`config.mk`:
```
export PLATFORM = asap7
export DESIGN_NAME = fifo_rr_write_arbiter
export DESIGN_NICKNAME = d
export VERILOG_FILES = /design/src/rtl/fifo_arb_pkg.sv /design/src/rtl/fifo_rr_write_arbiter_picker.sv /design/src/rtl/fifo_rr_write_arbiter.sv
export SDC_FILE = /design/constraint.sdc
export NUM_CORES = 1
export LEC_CHECK = 0
export BUFFER_PORTS_ARGS = -buffer_cell BUFx2_ASAP7_75t_R
export CELL_PAD_IN_SITES_DETAIL_PLACEMENT = 0
export CELL_PAD_IN_SITES_GLOBAL_PLACEMENT = 1
export CORE_MARGIN = 1
export CORE_UTILIZATION = 34
export CORNER = TC
export DETAILED_ROUTE_END_ITERATION = 10
export PLACE_DENSITY = 0.82
export SYNTH_ARGS = -nofsm -noshare
export SYNTH_HDL_FRONTEND = slang
export SYNTH_SLANG_ARGS = --single-unit
```
`constraint.sdc`:
```
# times in ps, capacitances in fF
create_clock -name clk_i -period 298 [get_ports clk_i]
set_input_delay 29.8 -clock clk_i [delete_from_list [all_inputs] [get_ports clk_i]]
set_output_delay 29.8 -clock clk_i [all_outputs]
set_load 2 [all_outputs]
```
`src/rtl/fifo_arb_pkg.sv`:
```
// Shared types and helpers for the FIFO round-robin write arbiter.
// Holds the arbiter state encoding and a one-hot index decoder.
package fifo_arb_pkg;

  // Widest requester vector the one-hot helper can produce.
  localparam int MAX_REQ  = 32;
  localparam int OH_IDX_W = 5;

  typedef enum logic {
    IDLE,
    BURST
  } arb_state_t;

  function automatic logic [MAX_REQ-1:0] onehot(
    input logic [OH_IDX_W-1:0] idx
  );
    logic [MAX_REQ-1:0] v;
    v      = '0;
    v[idx] = 1'b1;
    return v;
  endfunction

endpackage

```
`src/rtl/fifo_rr_write_arbiter_picker.sv`:
```
// Combinational round-robin picker: first set request after last_i.
// Search order is last_i+1, last_i+2, ... wrapping modulo NUM_REQ.
module rr_priority_picker
  import fifo_arb_pkg::*;
#(
  parameter int NUM_REQ = 4,
  parameter int IDX_W   = $clog2(NUM_REQ)
) (
  input  logic [NUM_REQ-1:0] req_i,
  input  logic [IDX_W-1:0]   last_i,
  output logic               valid_o,
  output logic [IDX_W-1:0]   pick_o
);

  int             sum;
  logic [IDX_W-1:0] idx;

  // Scan the rotated request vector and keep the first hit.
  always_comb begin
    valid_o = 1'b0;
    pick_o  = '0;
    sum     = 0;
    idx     = '0;
    for (int k = 1; k <= NUM_REQ; k++) begin
      sum = int'(last_i) + k;
      idx = IDX_W'(sum % NUM_REQ);
      if (!valid_o && req_i[idx]) begin
        valid_o = 1'b1;
        pick_o  = idx;
      end
    end
  end

endmodule

```
`src/rtl/fifo_rr_write_arbiter.sv`:
```
// Round-robin, burst-bounded arbiter for a single FIFO write port.
// Define FIFO_ARB_ALMOST_FULL_THROTTLE_EN to hold off new bursts on almost-full.
module fifo_rr_write_arbiter
  import fifo_arb_pkg::*;
#(
  parameter int NUM_REQ    = 4,
  parameter int DATA_WIDTH = 8,
  parameter int BURST_LEN  = 4
) (
  input  logic                          clk_i,
  input  logic                          reset_i,
  input  logic [NUM_REQ-1:0]            req_i,
  input  logic [NUM_REQ*DATA_WIDTH-1:0] data_i,
  input  logic                          fifo_full_i,
  input  logic                          fifo_almost_full_i,
  output logic [NUM_REQ-1:0]            grant_o,
  output logic                          fifo_write_o,
  output logic [DATA_WIDTH-1:0]         fifo_wdata_o,
  output logic [$clog2(NUM_REQ)-1:0]    owner_o,
  output logic                          busy_o
);

  localparam int IDX_W = $clog2(NUM_REQ);
  localparam int CNT_W = $clog2(BURST_LEN + 1);

  localparam logic [CNT_W-1:0] CNT_LAST  = CNT_W'(BURST_LEN - 1);
  localparam logic [IDX_W-1:0] LAST_RST  = IDX_W'(NUM_REQ - 1);

  arb_state_t       state_q, state_d;
  logic [IDX_W-1:0] owner_q, owner_d;
  logic [IDX_W-1:0] last_q,  last_d;
  logic [CNT_W-1:0] cnt_q,   cnt_d;

  logic [DATA_WIDTH-1:0] words [NUM_REQ];

  logic             pick_valid;
  logic [IDX_W-1:0] pick_idx;
  logic             start;
  logic             wr;
  logic             owner_req;

  rr_priority_picker #(
    .NUM_REQ (NUM_REQ),
    .IDX_W   (IDX_W)
  ) u_picker (
    .req_i   (req_i),
    .last_i  (last_q),
    .valid_o (pick_valid),
    .pick_o  (pick_idx)
  );

  // Unpack the producer words so the owner can select one by index.
  always_comb begin
    for (int i = 0; i < NUM_REQ; i++) begin
      words[i] = data_i[i*DATA_WIDTH +: DATA_WIDTH];
    end
  end

`ifdef FIFO_ARB_ALMOST_FULL_THROTTLE_EN
  // A new burst only opens when the FIFO has comfortable headroom.
  always_comb begin
    start = pick_valid && !fifo_full_i && !fifo_almost_full_i;
  end
`else
  logic unused_af;
  assign unused_af = fifo_almost_full_i;

  // A new burst opens as soon as someone asks and the FIFO is not full.
  always_comb begin
    start = pick_valid && !fifo_full_i;
  end
`endif

  // Write-side outputs come straight from the owner's request and data.
  always_comb begin
    owner_req    = req_i[owner_q];
    wr           = 1'b0;
    grant_o      = '0;
    fifo_write_o = 1'b0;
    fifo_wdata_o = '0;
    if (state_q == BURST) begin
      wr           = owner_req && !fifo_full_i;
      fifo_write_o = wr;
      fifo_wdata_o = words[owner_q];
      if (wr) begin
        grant_o = NUM_REQ'(onehot(OH_IDX_W'(owner_q)));
      end
    end
    busy_o  = (state_q == BURST);
    owner_o = owner_q;
  end

  // Next-state: open a burst from IDLE, close it on length or request drop.
  always_comb begin
    state_d = state_q;
    owner_d = owner_q;
    last_d  = last_q;
    cnt_d   = cnt_q;
    unique case (state_q)
      IDLE: begin
        if (start) begin
          state_d = BURST;
          owner_d = pick_idx;
          cnt_d   = '0;
        end
      end
      BURST: begin
        if (!fifo_full_i) begin
          if (!owner_req) begin
            state_d = IDLE;
            last_d  = owner_q;
          end else begin
            cnt_d = cnt_q + 1'b1;
            if (cnt_q == CNT_LAST) begin
              state_d = IDLE;
              last_d  = owner_q;
            end
          end
        end
      end
      default: begin
        state_d = IDLE;
      end
    endcase
  end

  // State registers; reset makes producer 0 the first pick.
  always_ff @(posedge clk_i or posedge reset_i) begin
    if (reset_i) begin
      state_q <= IDLE;
      owner_q <= '0;
      last_q  <= LAST_RST;
      cnt_q   <= '0;
    end else begin
      state_q <= state_d;
      owner_q <= owner_d;
      last_q  <= last_d;
      cnt_q   <= cnt_d;
    end
  end

  a_no_write_when_full : assert property (
    @(posedge clk_i) disable iff (reset_i)
    !(fifo_write_o && fifo_full_i)
  );

  a_grant_onehot0 : assert property (
    @(posedge clk_i) disable iff (reset_i)
    $onehot0(grant_o)
  );

endmodule

```
# After elaboration in Yosys (flattened, before gate mapping)
# Cells that the tools add are included.
op_classes:
  bitwise: 3
  order_cmp: 8
  n_addsub: 5
  eq_ne: 5
  muxes: 38
  reduce_logical: 13
op_table:
  columns: ["operator", "count"]
  rows:
  - ["$mux W8", 3]
  - ["$bmux W8 S2", 1]
  - ["$lt A2 B3 Y1 const B", 5]
  - ["$mux W1", 15]
  - ["$mux W2", 6]
  - ["$bmux W1 S2", 5]
  - ["$mux W3", 3]
  - ["$mux W4", 2]
  - ["$logic_and A1 B1 Y1", 6]
  - ["$lt A2 B6 Y1 const B", 1]
  - ["$pmux W3 S2", 1]
  - ["$reduce_and A3 Y1", 2]
  - ["$add A2 B1 Y2 const B", 2]
  - ["$add A2 B2 Y2 const B", 2]
  - ["$logic_not A1 Y1", 4]
  - ["$ne A2 B1 Y1 const B", 2]
  - ["$ne A2 B2 Y1 const B", 2]
  - ["$add A3 B1 Y3 const B", 1]
  - ["$eq A3 B2 Y1 const B", 1]
  - ["$ge A3 B3 Y1 const B", 1]
  - ["$not A2 Y3", 1]
  - ["$demux W1 S2", 1]
  - ["$ge A2 B1 Y1 const B", 1]
  - ["$not A1 Y1", 2]
  - ["other kinds (2)", 2]
totals:
  reg_bits: 8
  word_cells: 76
  input_bits: 40

# Longest topological paths before layout
depth:
  ltp_word: 16
  mapped_depth: 7

# By module
# From an unflattened synthesis, not the netlist that was laid out.
hier_totals:
  hier_cells: 135
  area_unflattened_um2: 14.493
by_module_without_submodules:
  columns: ["module", "cells_per_inst", "instances", "seq_area_each_um2", "area_each_um2"]
  rows:
  - ["fifo_rr_write_arbiter", 119, 1, 3.033, 13.195]
  - ["rr_priority_picker", 16, 1, 0.000, 1.298]

# Least setup slack after synthesis
# OpenSTA, ideal clock, no wires.
synth_path:
  path_kind: "register to output"
  startpoint: "reg owner_q[0] (netlist: owner_o[0])"
  endpoint: "out fifo_wdata_o[1]"
  stages_incl_launch_ff: 6
  t_required_ps: 268.2
  arrival_ps: 215.4
  n_path_buf: 2
  slack_ps: 52.8
  path_cell_list: "DFFASRHQNx1 -> INVx1 -> BUFx2 -> BUFx2 -> AO21x1 -> OA211x2"
synth_between:
  elab_chain_cells: 5
synth_lines:
  columns: ["item", "line", "source"]
  rows:
  - ["start, declared", "fifo_rr_write_arbiter.sv:30", "logic [IDX_W-1:0] owner_q, owner_d;"]
  - ["start signal, assigned", "fifo_rr_write_arbiter.sv:136", "owner_q <= owner_d;"]
  - ["$not A2 Y3 (implied by the code)", "fifo_rr_write_arbiter.sv:84", "fifo_wdata_o = words[owner_q];"]
  - ["$bmux W8 S2", "fifo_rr_write_arbiter.sv:84", null]
  - ["$mux W8 (implied by the code) (2 in series)", "fifo_rr_write_arbiter.sv:84", null]
  - ["$mux W8", "fifo_rr_write_arbiter.sv:81", "if (state_q == BURST) begin"]
  - ["end, declared", "fifo_rr_write_arbiter.sv:18", "output logic [DATA_WIDTH-1:0] fifo_wdata_o,"]
# No other way between the ends. The select of a mux whose other input is x is not followed.

# Worst setup path after layout
layout_path:
  startpoint: "reg owner_q[0] (netlist: owner_o[0])"
  endpoint: "out fifo_wdata_o[4]"
# Same word-level chain as after synthesis.

==> results.md <==
* Outcome: finished, final reports clean
* Synth unique cells at 24
* Mean Syn Cell Area at around 0.11 µm²
* Num ports at 56
* DP Worst Slack at 48.6 ps
* Final #Nets at 238
* First-pass GRT wire length at roughly 600 µm
* Post-detailed-route wirelength per cell at 1.60 µm
* Final setup TNS at 0 ps
* CP endpoint kind: primary output
* Number of remaining DRC errors at 0
* Share of cells above drive strength 1 at 0.577
* Placed cell count at 238
* Startpoint Class: register
* 1st-iter DRT viols at 24
* LEAKAGE at 15.8 nW
* Fin crit share at 0.970
* Vias in the first global route at 1,404
* Max-cap violation count at 0
* YS warnings at 1
* Area Growth Syn to Fin at 38.2%
* Post-route worst setup slack at 9.06 ps
* Die width at 8.55 µm
* Post-synthesis sequential area ratio at 0.208
* Die area at roughly 73 µm²
* WS Path Type: register to primary output
* Filler Cells Inserted at 249
* CTS tree: built
* Final setup viols at 0
* # hold bufs at CTS at 0
* Total CTS buffers at 3
* Htree depth at 1
* # rows at 23
* Least-Margin Pin Slew at 73.8 ps
* Hold Vio Cnt, Final at 0
* Grt total ovfl at 0
* Min cycle time layout at 289 ps
* Core area at 40.2 µm²
* Gpl congestion at 0.491
* Worst-Skew Late Latency at 37 ps
* Seq cells post-synth at 8
* Clock Path Buffers at 2
* Routed WL at 387 µm
* Worst Skew at about 2.8 ps
* Mapped Cells at 135
* Starting density of the core at 0.362
* Drt first pass iters at 2
* Vias at 1,409
* Worst Path Required at about 270 ps
* Fmax at 3.46 GHz
* Fin. max-slew vios at 0
* RSZ-0062 raised after global routing: false
* Clock Sinks at 8
* Clock transition at the registers of the reported paths at 16 ps
* Hold Crit Class: input port to async pin
* Crit Path Max Fanout at 11
* Design Power at 0.399 mW
* Worst vdd ir at 5.34 mV
* Vias/cell at 5.82
* Fin cells at 242
* Post-DRT Antenna Nets at 0
* Mapped Area at between 10 and 15 µm²
* Diodes inserted at 0
* Relative slew margins at 0.769
* Pin count of the biggest net entering global routing at 17
* Crit path arrival time at 259 ps
* Pwr Density at 19,800 nW/µm²
* Die Height at 8.55 µm
* GRT Util Overall at 0.0660
* Port bufs at 54
* Post-DP HPWL at 319 µm
* Root Buffer: BUFx2
layer usage:
layer | vias up | global-route usage | routed length [µm]
M7 | - | 0 | 0
M6 | 0 | 0 | 0
M5 | 0 | 0.0372 | 37
M4 | 35 | 0.0272 | 36
M3 | 85 | 0.128 | 174
M2 | 709 | 0.132 | 139
M1 | 580 | - | -
worst paths after layout:
path,to,startpoint,slack [ps],depth (start not counted)
min in group clk_i,owner_o[0]$_DFFE_PP0P_,fifo_full_i,51,4
hold / removal,cnt_q[2]$_DFFE_PP0P_,reset_i,5,2
setup reg to reg,last_q[0]$_DFFE_PP1P_,owner_o[0]$_DFFE_PP0P_,38,7
hold reg to reg,owner_o[1]$_DFFE_PP0P_,owner_o[1]$_DFFE_PP0P_,73,1
setup / recovery,fifo_wdata_o[4],owner_o[0]$_DFFE_PP0P_,9,6
max in group asynchronous,last_q[1]$_DFFE_PP1P_,reset_i,249,2
power breakdown:
| group | switching [mW] | total [mW] | leakage (nW) | internal (mW) |
|---|---|---|---|---|
| Combinational | 0.129 | 0.298 | 14.1 | 0.169 |
| Sequential | 0.0257 | 0.0805 | 1.45 | 0.0548 |
| Clock | 0.0104 | 0.0207 | 0.205 | 0.0103 |
| Total | 0.165 | 0.399 | 15.8 | 0.234 |
Yosys cell counts, drive strengths merged:
| master | number | area share |
|---|---|---|
| OR2 | 9 | 0.054 |
| OR5 | 1 | 0.0080 |
| OR4 | 1 | 0.0070 |
| TIEHI | 1 | 0.0030 |
| OR3 | 6 | 0.036 |
| DFFASRHQN | 8 | 0.21 |
| BUF | 10 | 0.066 |
| AOI21 | 1 | 0.0080 |
| AO21 | 22 | 0.13 |
| AO22 | 2 | 0.019 |
| OA21 | 6 | 0.042 |
| NOR2 | 5 | 0.030 |
| NAND2 | 4 | 0.024 |
| AND3 | 9 | 0.054 |
| OAI21 | 1 | 0.0080 |
| AO221 | 3 | 0.030 |
| AO211 | 1 | 0.016 |
| INV | 13 | 0.039 |
| OA211 | 10 | 0.080 |
| AND2 | 22 | 0.14 |
stage by stage:
stage          instance area [µm²]  hold slack (ps)   util
2_1_floorplan                 14.9             26.6      -
3_3_place_gp                  19.7             47.8  0.490
3_5_place_dp                  19.7             48.7  0.490
4_1_cts                       19.9             5.66  0.496
5_1_grt                       20.1             5.28  0.501
6_report                      20.1             4.73  0.501
flip-flops by register name (all words and copies together), names as in the netlist:
register,count
busy_o,1
cnt_q,3
last_q,2
owner_o,2
worst max-delay path: stages, from the launching register on:
cell,delay [ps]
DFFASRHQNx1,70
BUFx6f,29
AND2x2,22
AO21x1,21
OR2x2,22
OA211x2,34
BUFx2,23
what timing repair did:
item	CTS	global route
setup buffers	0	1
resized for setup	0	3
setup endpoints to repair	0	7
kinds of logic (layout without fill, tap and decap cells):
| group | after synthesis | in the layout | share of synthesized area |
|---|---|---|---|
| buf+inv | 23 | 77 | 0.105 |
| other cells | 1 | 8 | 0.00300 |
| flops | 8 | 8 | 0.208 |
| simple gates | 57 | 57 | 0.349 |
| compound gates | 46 | 46 | 0.335 |
final cells by class:
type                            count  area (µm²)  area share
Multi-Input combinational cell    103        9.97       0.495
Timing Repair Buffer               61        4.67       0.232
Sequential cell                     8        3.03       0.151
Tap cell                           46        1.34      0.0666
Inverter                           13       0.569      0.0282
Tie cell                            8       0.350      0.0174
Clock buffer                        3       0.219      0.0109
placed cells by master (no fill, tap or decap), types with 3 or more instances in the layout:
cell         netlist  final
AND2x2            21     21
AND3x1             9      9
AO21x1            22     22
AO221x1            3      3
BUFx2              6     57
BUFx3              0      5
DFFASRHQNx1        8      8
INVx1             13     13
NAND2x1            4      4
NOR2x1             5      5
OA211x2           10     10
OA21x2             6      6
OR2x2              9      9
OR3x1              6      6
TIEHIx1            1      8
No activity file was read; power rests on OpenSTA's default activity.
